[src/rtl/io_cell_cfg_pkg.sv]
// Shared constants for the IO cell configuration register bank:
// register offsets, CTRL/STATUS bit positions and the apply-sequencer states.
package io_cell_cfg_pkg;

  localparam int unsigned CTRL_OFFSET   = 32'h000;
  localparam int unsigned STATUS_OFFSET = 32'h004;
  localparam int unsigned CELL_BASE     = 32'h040;
  localparam int unsigned ACTIVE_BASE   = 32'h100;

  localparam int CTRL_COMMIT_BIT    = 0;
  localparam int CTRL_LOCK_BIT      = 1;

  localparam int STATUS_BUSY_BIT    = 0;
  localparam int STATUS_LOCKED_BIT  = 1;
  localparam int STATUS_PENDING_BIT = 2;

  typedef enum logic {
    IDLE  = 1'b0,
    APPLY = 1'b1
  } apply_state_e;

endpackage

[src/rtl/io_cell_cfg_apply_seq.sv]
// Apply sequencer: walks the cells one at a time after a commit, spacing the
// per-cell load strobes APPLY_GAP cycles apart so pad drivers do not all
// switch together.
//
//   state | meaning
//   ------+------------------------------------------------------------
//   IDLE  | no apply in progress; waits for an accepted commit
//   APPLY | walking cells; load cell idx whenever the gap counter is 0
module io_cell_cfg_apply_seq
  import io_cell_cfg_pkg::*;
#(
  parameter int NUM_CELLS = 10,
  parameter int APPLY_GAP = 4
) (
  input  logic                 clk_in,
  input  logic                 reset_int,
  input  logic                 start,
  output logic                 busy,
  output logic                 apply_done,
  output logic [NUM_CELLS-1:0] load
);

  localparam int IDX_W = (NUM_CELLS > 1) ? $clog2(NUM_CELLS) : 1;
  localparam logic [IDX_W-1:0] LAST_IDX   = IDX_W'(NUM_CELLS - 1);
  localparam logic [7:0]       GAP_RELOAD = 8'(APPLY_GAP - 1);

  apply_state_e     state_q, state_d;
  logic [IDX_W-1:0] idx_q, idx_d;
  logic [7:0]       gap_q, gap_d;
  logic             done_d;
  logic             step;

  // State, cell index, gap counter and the registered done pulse.
  always_ff @(posedge clk_in or negedge reset_int) begin
    if (!reset_int) begin
      state_q    <= IDLE;
      idx_q      <= '0;
      gap_q      <= '0;
      apply_done <= 1'b0;
    end else begin
      state_q    <= state_d;
      idx_q      <= idx_d;
      gap_q      <= gap_d;
      apply_done <= done_d;
    end
  end

  // Next-state logic: a cell is loaded on every cycle the gap counter hits 0.
  always_comb begin
    state_d = state_q;
    idx_d   = idx_q;
    gap_d   = gap_q;
    done_d  = 1'b0;
    step    = 1'b0;
    case (state_q)
      IDLE: begin
        if (start) begin
          state_d = APPLY;
          idx_d   = '0;
          gap_d   = '0;
        end
      end
      APPLY: begin
        if (gap_q == 8'd0) begin
          step  = 1'b1;
          gap_d = GAP_RELOAD;
          idx_d = idx_q + 1'b1;
          if (idx_q == LAST_IDX) begin
            state_d = IDLE;
            idx_d   = '0;
            done_d  = 1'b1;
          end
        end else begin
          gap_d = gap_q - 8'd1;
        end
      end
      default: state_d = IDLE;
    endcase
  end

  for (genvar i = 0; i < NUM_CELLS; i++) begin : g_load
    assign load[i] = step && (idx_q == IDX_W'(i));
  end

  assign busy = (state_q == APPLY);

endmodule

[src/rtl/io_cell_cfg_regs.sv]
// APB register bank for the IO cell frame configuration. Software writes the
// staged per-cell values, then commits; the apply sequencer copies them into
// the active cell_cfg vector one cell at a time. A sticky lock freezes all
// writes until reset.
module io_cell_cfg_regs
  import io_cell_cfg_pkg::*;
#(
  parameter int CONF_WIDTH = 5,
  parameter int NUM_CELLS  = 10,
  parameter int APB_AW     = 12,
  parameter int APPLY_GAP  = 4,
  parameter logic [NUM_CELLS*CONF_WIDTH-1:0] RESET_CFG = '0
) (
  input  logic                            clk_in,
  input  logic                            reset_int,
  input  logic                            psel,
  input  logic                            penable,
  input  logic                            pwrite,
  input  logic [APB_AW-1:0]               paddr,
  input  logic [31:0]                     pwdata,
  output logic [31:0]                     prdata,
  output logic                            pready,
  output logic                            pslverr,
  output logic [NUM_CELLS*CONF_WIDTH-1:0] cell_cfg,
  output logic                            apply_done
);

  localparam int CFG_W   = NUM_CELLS * CONF_WIDTH;
  localparam int CELL_AW = APB_AW - 2;

  logic [CFG_W-1:0]     staged_q;
  logic [CFG_W-1:0]     active_q;
  logic                 locked_q;
  logic                 busy;
  logic [NUM_CELLS-1:0] load;

  logic                 access;
  logic [APB_AW-1:0]    addr_a;
  logic [APB_AW-1:0]    cell_off;
  logic [APB_AW-1:0]    act_off;
  logic [CELL_AW-1:0]   cell_sel;
  logic [CELL_AW-1:0]   act_sel;
  logic                 is_ctrl, is_status, is_cell, is_active, mapped;
  logic                 err;
  logic                 wr_ok;
  logic                 commit;
  logic                 lock_set;
  logic                 cell_we;
  logic                 pending;
  logic [31:0]          rd_data;
  logic                 unused_bits;

  assign access   = psel & penable;
  assign addr_a   = {paddr[APB_AW-1:2], 2'b00};
  assign cell_off = addr_a - APB_AW'(CELL_BASE);
  assign act_off  = addr_a - APB_AW'(ACTIVE_BASE);
  assign cell_sel = cell_off[APB_AW-1:2];
  assign act_sel  = act_off[APB_AW-1:2];

  assign is_ctrl   = (addr_a == APB_AW'(CTRL_OFFSET));
  assign is_status = (addr_a == APB_AW'(STATUS_OFFSET));
  assign is_cell   = (addr_a >= APB_AW'(CELL_BASE)) &&
                     (cell_off < APB_AW'(4 * NUM_CELLS));
  assign is_active = (addr_a >= APB_AW'(ACTIVE_BASE)) &&
                     (act_off < APB_AW'(4 * NUM_CELLS));
  assign mapped    = is_ctrl | is_status | is_cell | is_active;

  assign pending = (staged_q != active_q);

  // Error decode: any rejected write is dropped entirely, including its
  // LOCK bit when a COMMIT in the same word is refused.
  always_comb begin
    err = 1'b0;
    if (access) begin
      if (!mapped) begin
        err = 1'b1;
      end else if (pwrite) begin
        if (is_status || is_active) begin
          err = 1'b1;
        end else if (locked_q) begin
          err = 1'b1;
        end else if (is_cell && busy) begin
          err = 1'b1;
        end else if (is_ctrl && pwdata[CTRL_COMMIT_BIT] && busy) begin
          err = 1'b1;
        end
      end
    end
  end

  assign wr_ok    = access & pwrite & ~err;
  assign commit   = wr_ok & is_ctrl & pwdata[CTRL_COMMIT_BIT];
  assign lock_set = wr_ok & is_ctrl & pwdata[CTRL_LOCK_BIT];
  assign cell_we  = wr_ok & is_cell;

  // Read mux; CTRL and unmapped addresses read as zero.
  always_comb begin
    rd_data = '0;
    if (is_status) begin
      rd_data[STATUS_BUSY_BIT]    = busy;
      rd_data[STATUS_LOCKED_BIT]  = locked_q;
      rd_data[STATUS_PENDING_BIT] = pending;
    end
    for (int i = 0; i < NUM_CELLS; i++) begin
      if (is_cell && (cell_sel == CELL_AW'(i))) begin
        rd_data[CONF_WIDTH-1:0] = staged_q[i*CONF_WIDTH +: CONF_WIDTH];
      end
      if (is_active && (act_sel == CELL_AW'(i))) begin
        rd_data[CONF_WIDTH-1:0] = active_q[i*CONF_WIDTH +: CONF_WIDTH];
      end
    end
  end

  assign prdata  = access ? rd_data : 32'd0;
  assign pslverr = err;
  assign pready  = 1'b1;

  // Staged configuration written by software.
  always_ff @(posedge clk_in or negedge reset_int) begin
    if (!reset_int) begin
      staged_q <= RESET_CFG;
    end else begin
      for (int i = 0; i < NUM_CELLS; i++) begin
        if (cell_we && (cell_sel == CELL_AW'(i))) begin
          staged_q[i*CONF_WIDTH +: CONF_WIDTH] <= pwdata[CONF_WIDTH-1:0];
        end
      end
    end
  end

  // Active configuration, updated one cell per sequencer strobe.
  always_ff @(posedge clk_in or negedge reset_int) begin
    if (!reset_int) begin
      active_q <= RESET_CFG;
    end else begin
      for (int i = 0; i < NUM_CELLS; i++) begin
        if (load[i]) begin
          active_q[i*CONF_WIDTH +: CONF_WIDTH] <= staged_q[i*CONF_WIDTH +: CONF_WIDTH];
        end
      end
    end
  end

  // Sticky lock; only reset clears it.
  always_ff @(posedge clk_in or negedge reset_int) begin
    if (!reset_int) begin
      locked_q <= 1'b0;
    end else if (lock_set) begin
      locked_q <= 1'b1;
    end
  end

  io_cell_cfg_apply_seq #(
    .NUM_CELLS (NUM_CELLS),
    .APPLY_GAP (APPLY_GAP)
  ) u_apply_seq (
    .clk_in     (clk_in),
    .reset_int  (reset_int),
    .start      (commit),
    .busy       (busy),
    .apply_done (apply_done),
    .load       (load)
  );

  assign cell_cfg = active_q;

  assign unused_bits = ^{pwdata[31:CONF_WIDTH], paddr[1:0]};

endmodule

[config.mk]
export PLATFORM = ihp-sg13g2
export DESIGN_NAME = io_cell_cfg_regs
export DESIGN_NICKNAME = d
export VERILOG_FILES = /design/src/rtl/io_cell_cfg_pkg.sv /design/src/rtl/io_cell_cfg_apply_seq.sv /design/src/rtl/io_cell_cfg_regs.sv
export SDC_FILE = /design/constraint.sdc
export NUM_CORES = 1
export LEC_CHECK = 0
export BUFFER_PORTS_ARGS = -buffer_cell sg13g2_buf_2
export CAP_MARGIN = 20
export CELL_PAD_IN_SITES_DETAIL_PLACEMENT = 1
export CELL_PAD_IN_SITES_GLOBAL_PLACEMENT = 1
export CORE_UTILIZATION = 38
export DETAILED_ROUTE_END_ITERATION = 8
export GPL_TIMING_DRIVEN = 1
export PLACE_DENSITY_LB_ADDON = 0.1
export SLEW_MARGIN = 40
export SYNTH_ARGS = -nofsm -noshare
export SYNTH_HDL_FRONTEND = slang
export SYNTH_HIERARCHICAL = 1
export SYNTH_SLANG_ARGS = --single-unit
[constraint.sdc]
create_clock -name clk_in -period 5.96 [get_ports clk_in]
set_clock_uncertainty 0.2 [all_clocks]
set_input_delay 1.192 -clock clk_in [delete_from_list [all_inputs] [get_ports clk_in]]
set_output_delay 1.192 -clock clk_in [all_outputs]
set_load 0.05 [all_outputs]
==> results of run 1 <==
-- worst min-delay path, stage by stage (launching register included) --
cell and delay, ns:
dfrbpq_1 0.20, nand2_1 0.05, a21oi_1 0.03
-- cell families (layout without fill, tap and decap cells) --
logic type,after synthesis,in the layout,synth area share [%]
flops,115,115,47.75
compound gates,76,76,6.482
other cells,2,28,0.1230
buf+inv,83,196,5.121
mux,120,120,19.30
simple gates,175,175,14.83
xor+xnor,52,52,6.398
-- worst max path at each step --
stage              from         to
2_1_floorplan  paddr[2]  prdata[4]
3_5_place_dp   paddr[2]  prdata[4]
5_1_grt        paddr[2]  prdata[4]
6_report       paddr[2]  prdata[4]
3_3_place_gp   paddr[2]  prdata[4]
4_1_cts        paddr[2]  prdata[4]
-- sequential cells by signal, summed over array words and instances (netlist names) --
| name | flops |
|---|---|
| u_apply_seq/gap_q | 8 |
| locked_q | 1 |
| u_apply_seq/busy | 1 |
| cell_cfg | 50 |
| u_apply_seq/apply_done | 1 |
| u_apply_seq/idx_q | 4 |
| staged_q | 50 |
-- layer usage --
metal   vias up  global-route usage (%)  share of wire, %
Metal5        -                 0.03910              0.20
Metal1     2536                       -                 -
Metal4        4                       0               2.5
Metal3      105                   15.66                46
Metal2     2655                   23.38                51
-- cell usage in the layout, fill, tap and decap left out --
cell type,Yosys,layout
nand2b_2,1,1
dfrbpq_1,115,115
nor4_2,6,6
and3_1,6,6
nand3_1,23,23
nand3b_1,3,3
mux4_1,5,5
nor2_1,24,24
nor4_1,7,7
tiehi,1,1
xor2_1,3,3
o21ai_1,30,30
nand2b_1,12,12
a221oi_1,5,5
buf_1,61,43
or3_1,2,2
nor2b_1,11,11
a21o_1,1,1
nor3_2,8,8
or4_1,1,1
nand4_1,19,19
a22oi_1,25,25
buf_2,4,76
tielo,1,27
nand2_1,24,24
inv_1,15,28
and2_1,10,10
buf_8,0,33
or4_2,2,2
xnor2_1,49,49
or2_1,3,3
mux2_1,115,115
buf_16,0,16
a21oi_1,15,15
nor3_1,12,12
or2_2,1,1
-- cell type report --
| class | count | area (µm²) | area share, % |
|---|---|---|---|
| flip-flops and latches | 115 | 5634 | 40.12 |
| multi-input cells | 423 | 5547 | 39.50 |
| clock buffers | 49 | 1504 | 10.71 |
| repair buffers | 119 | 1002 | 7.133 |
| tie cells | 28 | 203.2 | 1.447 |
| inverters | 15 | 81.65 | 0.5815 |
| clock inverters | 13 | 70.76 | 0.5039 |
-- power by group through the flow --
| stage | Sequential, mW | Combinational (mW) | Clock [mW] |
|---|---|---|---|
| final | 1.05 | 0.0760 | 1.12 |
| after global routing | 1.05 | 0.0815 | 1.17 |
| after CTS | 1.05 | 0.0743 | 1.13 |
| after detailed placement | 1.05 | 0.0739 | 0 |
| after global placement | 1.05 | 0.0729 | 0 |
| after floorplan | 1.05 | 0.0490 | 0 |
-- per-stage QoR --
step	std cells	utilization, %	setup slack, ns	hold slack (ns)
global placement	700	40.81	1.659	0.09930
floorplan	649	-	2.206	0.07624
global route	762	45.97	1.544	0.1270
detailed placement	700	40.81	1.665	0.1125
finish	762	45.97	1.638	0.1142
CTS	762	45.97	1.666	0.1202
==> run_results.csv, run 1 <==
group,metric,value,unit
pwr,max-vdd-ir-drop,0.002505,V
final_layout,finish.instance_area,0.01404,mm²
clock_tree,cts.hold.buffers_added,0,
clock_tree,clkTransAtPathRegs,0.02,ns
global_routing,grt_pass1_wl,46.35,mm
clock_tree,post-cts-setup-buffers,0,
floorplan,chipHeight,211.2,µm
routing,wl,31.82,mm
synth,synth-seq-area-share,47.75,%
setup_path,startpoint_type,"primary input",
global_routing,grt_antenna_before_repair,0,
setup_path,reg2reg_depth,4,
setup_path,cp_num_buf_inv,5,
clock_tree,cts.sinks,115,
timing,pins_over_their_fanout_limit,1,
synth,syn-cell-area,0.01180,mm²
placement,dp_hpwl,25.07,mm
hold_path,min_path_type,"flip-flop to flip-flop",
floorplan,core-area,0.03055,mm²
timing,post-route-period-util,72.52,%
hold_path,worst_hold_path_ep,"u_apply_seq/gap_q[7]$_DFFE_PN0P_",
setup_path,rrSetupSlack,3.74,ns
floorplan,start_util,38.63,%
pwr,seq_power_share,46.6,%
placement,routabilityCongestion,0.5026,
floorplan,chipWidth,211.2,µm
synth,synth_largest_area_cell,"dfrbpq_1",
setup_path,cp_data_required_time,4.57,ns
routing,first_iter_violations,372,
final_layout,synthToLayoutAreaGrowth,19.01,%
setup_path,critical_path_cell_count,11,
synth,synthDominantCellAreaShare,47.75,%
setup_path,cpMostUsedCell,"buf_1",
pwr,fin_total_pwr,2.244,mW
floorplan,floorplan.die_area,0.04461,mm²
hold_path,hold_depth,2,
clock_tree,cts_inserted_buffers,49,
synth,main_flop_type_after_synthesis,"dfrbpq_1",
routing,via_count,5300,
synth,syn-instance-count,623,
final_layout,diodes,0,
floorplan,std_cell_rows,46,
pwr,netSwitchingFraction,16.96,%
synth,synth.top_cells.by_area,"dfrbpq_1 48%, mux2_1 18%, xnor2_1 6.0%",
pwr,power.combinational.fraction,3.4,%
pwr,power.density,159.8,mW/mm²
pwr,clock_power_share,50.0,%
timing,worst_pin_slew,1.019,ns
routing,route.antenna.remaining_nets,0,
setup_path,path_class,"primary input to primary output",
routing,drc_errors,0,
floorplan,tap-cell-count,0,
timing,finalCriticalPeriod,4.322,ns
routing,wl_metal3,14.70,mm
hold_path,hold_start,"u_apply_seq/gap_q[7]$_DFFE_PN0P_",
outcome,run_status,"finished, violations left",
floorplan,top_level_ports,134,
setup_path,cp_cell_sequence,"buf_2 -> buf_1 -> buf_1 -> buf_1 -> mux2_1 -> a22oi_1 -> nand2b_1 -> nand4_1 -> a22oi_1 -> a21oi_1 -> buf_2",
clock_tree,htree_levels,5,
clock_tree,clock-root-buffer,"buf_8",
synth,synthDistinctLibCells,35,
timing,grt_setup_unrepaired,"false",
placement,placement.cell_area,0.01247,mm²
timing,relSlewSlack,59.38,%
global_routing,grt_start_max_net_pins,17,
synth,synth.cells.most_frequent,"115 x dfrbpq_1, 115 x mux2_1, 61 x buf_1",
routing,vias_per_cell,6.955,
pwr,p_leak,1066,nW
clock_tree,insertion_delay,0.37,ns
global_routing,gr_ovfl_total,0,
synth,ys_seq_elements,115,
placement,port_buffers,76,
global_routing,first_global_vias,5700,
pwr,switching_power,0.3806,mW
pwr,p_int,1.863,mW
setup_path,reg2reg_from,"u_apply_seq/gap_q[0]$_DFFE_PN0P_",
setup_path,r2r_end,"cell_cfg[1]$_DFFE_PN0P_",
clock_tree,ctsLongestPathBuffers,3,
setup_path,cpLargestDelayFamily,"buffers and inverters",
global_routing,grt.total_usage,9.572,%
clock_tree,post_cts_resized,0,
final_layout,final_nets,800,
timing,hold_violations,0,
outcome,violations_in_the_final_reports,"fanout limit",
synth,synthesis.area_per_instance,18.94,µm²
routing,wl_metal2,16.26,mm
final_layout,layout.filler_cells,1978,
setup_path,critical_path.max_fanout,8,
setup_path,crit_arrival,2.93,ns
timing,max_freq,231.3,MHz
final_layout,post_route_cells_drive_above_1_share,18.77,%
run,drv_cap,0,
synth,yosys_warn_count,4,
setup_path,crit_path_max_incr_delay,0.25,ns
routing,wl_per_cell,41.76,µm
timing,setup_tns,0,ns
routing,metal4_length,800,µm
setup_path,critical_path.endpoint_type,"primary output",
routing,firstDrtPassIters,4,
timing,timing.final.setup_violations,0,
clock_tree,tritoncts,"done",
setup_path,critical_path.slowest_cell,"buf_1",
timing,finalMaxSlewViolations,0,
(Power assumes the default switching activity.)
==> run 2: changes to the inputs <==
==> constraint.sdc (replaced) <==
create_clock -name clk_in -period 3.9 [get_ports clk_in]
set_clock_uncertainty 0.2 [all_clocks]
set_input_delay 0.78 -clock clk_in [delete_from_list [all_inputs] [get_ports clk_in]]
set_output_delay 0.78 -clock clk_in [all_outputs]
set_load 0.05 [all_outputs]
==> run_results.csv, run 2 (same netlist as run 1, synthesis figures left out) <==
group,metric,value,unit
placement,dp_hpwl,25.00,mm
clock_tree,cts.sinks,115,
pwr,max-vdd-ir-drop,0.004735,V
setup_path,critical_path.slowest_cell,"or4_2",
placement,place_worst_setup_slack,0.6478,ns
clock_tree,post_cts_resized,0,
clock_tree,cts.hold.buffers_added,0,
routing,route.antenna.remaining_nets,0,
final_layout,mostFrequentLayoutCells,"115 x mux2_1, 115 x dfrbpq_1, 78 x buf_2",
routing,wl_metal3,14.57,mm
routing,first_iter_violations,306,
timing,timing.final.setup_violations,0,
clock_tree,cts_inserted_buffers,49,
timing,relSlewSlack,56.11,%
setup_path,cp_cell_sequence,"buf_2 -> buf_1 -> nand2b_1 -> or4_2 -> nor2_1 -> a22oi_1 -> and3_1 -> a21oi_1 -> buf_2",
timing,timing.final.ws_setup,0.6576,ns
hold_path,min_path_type,"flip-flop to flip-flop",
setup_path,crit_path_max_incr_delay,0.37,ns
global_routing,gr_ovfl_total,0,
timing,setup_tns,0,ns
floorplan,std_cell_rows,46,
placement,placement.cell_area,0.01248,mm²
floorplan,top_level_ports,134,
routing,wl_per_cell,41.73,µm
global_routing,grt.total_usage,9.566,%
floorplan,chipWidth,211.2,µm
clock_tree,post-cts-setup-buffers,0,
final_layout,finish.instance_area,0.01406,mm²
timing,post-route-period-util,83.14,%
pwr,power.density,244.3,mW/mm²
clock_tree,ctsLongestPathBuffers,3,
clock_tree,clkTransAtPathRegs,0.02,ns
setup_path,startpoint_type,"primary input",
setup_path,cp_num_buf_inv,3,
routing,wl,31.88,mm
setup_path,cpLargestDelayFamily,"simple AND/OR/NAND/NOR gates",
timing,worst_pin_slew,1.100,ns
timing,grt_setup_unrepaired,"false",
setup_path,cpMostUsedCell,"buf_2",
floorplan,tap-cell-count,0,
final_layout,synthToLayoutAreaGrowth,19.16,%
routing,firstDrtPassIters,4,
final_layout,final_core_utilization,46.03,%
setup_path,path_class,"primary input to primary output",
timing,max_freq,308.4,MHz
setup_path,critical_path.endpoint_type,"primary output",
pwr,p_leak,1062,nW
floorplan,floorplan.die_area,0.04461,mm²
floorplan,chipHeight,211.2,µm
run,drv_cap,0,
global_routing,grt_pass1_wl,46.31,mm
floorplan,core-area,0.03055,mm²
routing,metal4_length,948,µm
clock_tree,htree_levels,5,
final_layout,post_route_cells_drive_above_1_share,18.98,%
timing,pins_over_their_fanout_limit,1,
setup_path,critical_path.max_fanout,7,
routing,top_layer,"Metal4",
setup_path,cp_data_required_time,2.92,ns
setup_path,crit_arrival,2.26,ns
final_layout,final_nets,802,
global_routing,first_global_vias,5613,
global_routing,grt_start_max_net_pins,17,
clock_tree,insertion_delay,0.37,ns
routing,wl_metal2,16.36,mm
global_routing,grt_antenna_before_repair,0,
routing,via_count,5249,
outcome,violations_in_the_final_reports,"fanout limit",
routing,vias_per_cell,6.870,
timing,finalMaxSlewViolations,0,
pwr,fin_total_pwr,3.434,mW
placement,port_buffers,76,
placement,routabilityCongestion,0.4987,
routing,drc_errors,0,
floorplan,start_util,38.63,%
clock_tree,clock-root-buffer,"buf_8",
timing,finalCriticalPeriod,3.242,ns
timing,hold_violations,0,
outcome,run_status,"finished, violations left",
clock_tree,tritoncts,"done",
final_layout,diodes,0,
-- run 2: cell types whose count changed in the layout (fill, tap and decap cells not counted), sizes merged --
cell	previous run	this run
buf	168	170
-- run 2: layer usage --
layer	vias to the layer above	global-route usage, %
Metal1	2552	-
Metal2	2582	23.59
Metal3	115	15.33
Metal4	0	0.2384
Metal5	-	0
-- run 2: report_power, final --
| group | switching, mW | internal (mW) | total (mW) |
|---|---|---|---|
| clock | 0.494 | 1.22 | 1.72 |
| sequential | 0.00593 | 1.59 | 1.60 |
| combinational | 0.0865 | 0.0292 | 0.116 |
-- run 2: final timing paths --
path	start	to	slack, ns	cells after the start
min	u_apply_seq/gap_q[7]$_DFFE_PN0P_	u_apply_seq/gap_q[7]$_DFFE_PN0P_	0.12	2
max	paddr[4]	prdata[1]	0.66	9
min in group asynchronous	reset_int	cell_cfg[32]$_DFFE_PN0P_	0.45	1
max in group asynchronous	reset_int	cell_cfg[49]$_DFFE_PN0P_	2.11	5
min reg2reg	u_apply_seq/gap_q[7]$_DFFE_PN0P_	u_apply_seq/gap_q[7]$_DFFE_PN0P_	0.12	2
max reg2reg	u_apply_seq/gap_q[0]$_DFFE_PN0P_	cell_cfg[2]$_DFFE_PN0P_	1.61	4
-- run 2: cell type report --
cell class | instances | area (µm²)
Clock buffer | 49 | 1504
Clock inverter | 13 | 70.76
Fill cell | 1988 | 16490
Inverter | 15 | 81.65
Multi-Input combinational cell | 423 | 5547
Sequential cell | 115 | 5634
Tie cell | 28 | 203.2
Timing Repair Buffer | 121 | 1020
-- run 2: metrics by stage --
stage               hold slack, ns  cells
global placement           0.09935    702
floorplan                  0.07624    649
CTS                         0.1243    764
finish                      0.1221    764
detailed placement          0.1152    702
global route                0.1411    764
-- run 2: worst reg2reg max path, stage delays in order, from the launching register on --
cell and delay, ns:
dfrbpq_1 0.24, nor4_2 0.24, nand3_1 0.25, nor4_1 0.91
mux2_1 0.33
==> run 3: changes to the inputs <==
==> constraint.sdc (replaced) <==
create_clock -name clk_in -period 2.95 [get_ports clk_in]
set_clock_uncertainty 0.2 [all_clocks]
set_input_delay 0.59 -clock clk_in [delete_from_list [all_inputs] [get_ports clk_in]]
set_output_delay 0.59 -clock clk_in [all_outputs]
set_load 0.05 [all_outputs]
==> run_results.csv, run 3 (same netlist as run 1, synthesis figures left out) <==
group,metric,value,unit
outcome,run_status,"finished, violations left",
outcome,violations_in_the_final_reports,"fanout limit",
timing,setup_tns,0,ns
global_routing,first_global_vias,5836,
setup_path,reg2reg_from,"u_apply_seq/gap_q[0]$_DFFE_PN0P_",
placement,dp_hpwl,25.20,mm
setup_path,crit_path_max_incr_delay,0.32,ns
pwr,max-vdd-ir-drop,0.002899,V
timing,hold_violations,0,
timing,finalMaxSlewViolations,0,
final_layout,post_route_cells_drive_above_1_share,18.92,%
timing,relSlewSlack,71.30,%
pwr,netSwitchingFraction,16.92,%
clock_tree,clkTransAtPathRegs,0.02,ns
routing,firstDrtPassIters,4,
setup_path,startpoint,"paddr[3]",
floorplan,start_util,38.63,%
setup_path,critical_path.endpoint_type,"primary output",
clock_tree,cts.sinks,115,
pwr,p_int,3.764,mW
timing,timing.final.setup_violations,0,
final_layout,diodes,0,
routing,vias_per_cell,6.727,
floorplan,top_level_ports,134,
setup_path,cp_data_required_time,2.16,ns
final_layout,mostFrequentLayoutCells,"115 x mux2_1, 115 x dfrbpq_1, 80 x buf_2",
timing,final.hold.worst_slack,0.1266,ns
setup_path,cpLargestDelayFamily,"simple AND/OR/NAND/NOR gates",
setup_path,critical_path.max_fanout,7,
pwr,switching_power,0.7670,mW
floorplan,chipWidth,211.2,µm
clock_tree,tritoncts,"done",
hold_path,min_path_type,"flip-flop to flip-flop",
timing,grt_setup_unrepaired,"false",
final_layout,synthToLayoutAreaGrowth,19.99,%
setup_path,cpMostUsedCell,"buf_2",
global_routing,grt_antenna_before_repair,0,
routing,drc_errors,0,
clock_tree,ctsLongestPathBuffers,3,
setup_path,path_class,"primary input to primary output",
timing,max_freq,371.6,MHz
clock_tree,post-cts-setup-buffers,0,
global_routing,grt_start_max_net_pins,17,
global_routing,gr_ovfl_total,0,
global_routing,grt_pass1_wl,46.81,mm
placement,place_worst_setup_slack,0.2528,ns
routing,via_count,5227,
routing,route.antenna.remaining_nets,0,
routing,first_iter_violations,280,
setup_path,critical_path.slowest_cell,"nor2b_1",
clock_tree,insertion_delay,0.37,ns
pwr,power.combinational.fraction,3.4,%
timing,timing.final.ws_setup,0.2587,ns
timing,finalCriticalPeriod,2.691,ns
routing,wl_per_cell,41.21,µm
final_layout,final_nets,815,
setup_path,cp_cell_sequence,"buf_2 -> buf_1 -> nor2b_1 -> and3_1 -> a221oi_1 -> o21ai_1 -> a22oi_1 -> a21oi_1 -> buf_2",
floorplan,chipHeight,211.2,µm
clock_tree,post_cts_resized,0,
setup_path,startpoint_type,"primary input",
floorplan,std_cell_rows,46,
pwr,seq_power_share,46.7,%
pwr,clock_power_share,49.9,%
setup_path,crit_arrival,1.90,ns
run,drv_cap,0,
timing,post-route-period-util,91.23,%
floorplan,core-area,0.03055,mm²
placement,port_buffers,76,
timing,pins_over_their_fanout_limit,1,
placement,routabilityCongestion,0.4976,
pwr,fin_total_pwr,4.532,mW
floorplan,tap-cell-count,0,
hold_path,hold_start,"u_apply_seq/gap_q[7]$_DFFE_PN0P_",
clock_tree,htree_levels,5,
setup_path,cp_num_buf_inv,3,
global_routing,grt.total_usage,9.640,%
clock_tree,cts.hold.buffers_added,0,
clock_tree,clock-root-buffer,"buf_8",
floorplan,floorplan.die_area,0.04461,mm²
timing,worst_pin_slew,0.7197,ns
pwr,power.density,320.1,mW/mm²
clock_tree,cts_inserted_buffers,49,
pwr,p_leak,1050,nW
routing,wl,32.02,mm
final_layout,final_core_utilization,46.35,%
run 3: cell types whose count changed in the layout (fill, tap and decap cells not counted), sizes merged:
cell and delta:
buf +13
run 3: through the flow:
stage | area (µm²) | cells
after floorplan | 11990 | 649
after global placement | 12580 | 715
after detailed placement | 12580 | 715
after CTS | 14160 | 777
after global routing | 14160 | 777
final | 14160 | 777
run 3: final timing paths:
path                                                         end  slack, ns  cells past startpoint
worst max-delay path                                   prdata[4]       0.26                      9
worst min-delay path            u_apply_seq/gap_q[7]$_DFFE_PN0P_       0.13                      2
worst max register to register          cell_cfg[22]$_DFFE_PN0P_       0.88                      6
worst min register to register  u_apply_seq/gap_q[7]$_DFFE_PN0P_       0.13                      2
max in group asynchronous       u_apply_seq/gap_q[5]$_DFFE_PN0P_       1.53                      4
min in group asynchronous               staged_q[26]$_DFFE_PN0P_       0.38                      2
run 3: worst reg2reg max path, delay by kind of cell, from the launching register on:
family,cells,stage delay (ns)
AND/OR/NAND/NOR,4,1.07
buffers and inverters,1,0.18
flip-flops,1,0.23
multiplexers,1,0.25
run 3: final cells by class:
cell class                      count  area (µm²)
Clock buffer                       49        1504
Clock inverter                     13       70.76
Fill cell                        2002       16390
Inverter                           15       81.65
Multi-Input combinational cell    423        5547
Sequential cell                   115        5634
Tie cell                           28       203.2
Timing Repair Buffer              134        1118
run 3: power by group through the flow:
stage | logic, mW | clock network, mW | registers [mW]
floorplan | 0.0990 | 0 | 2.13
global placement | 0.150 | 0 | 2.13
detailed placement | 0.151 | 0 | 2.13
CTS | 0.152 | 2.28 | 2.11
global route | 0.166 | 2.37 | 2.11
finish | 0.155 | 2.26 | 2.11
run 3: per-layer routing:
metal | wire [µm] | vias to the layer above | global-route usage (%)
Metal4 | 961 | 2 | 0.3775
Metal3 | 14870 | 99 | 15.87
Metal5 | 6 | - | 0
Metal2 | 16180 | 2557 | 23.09
Metal1 | - | 2569 | -
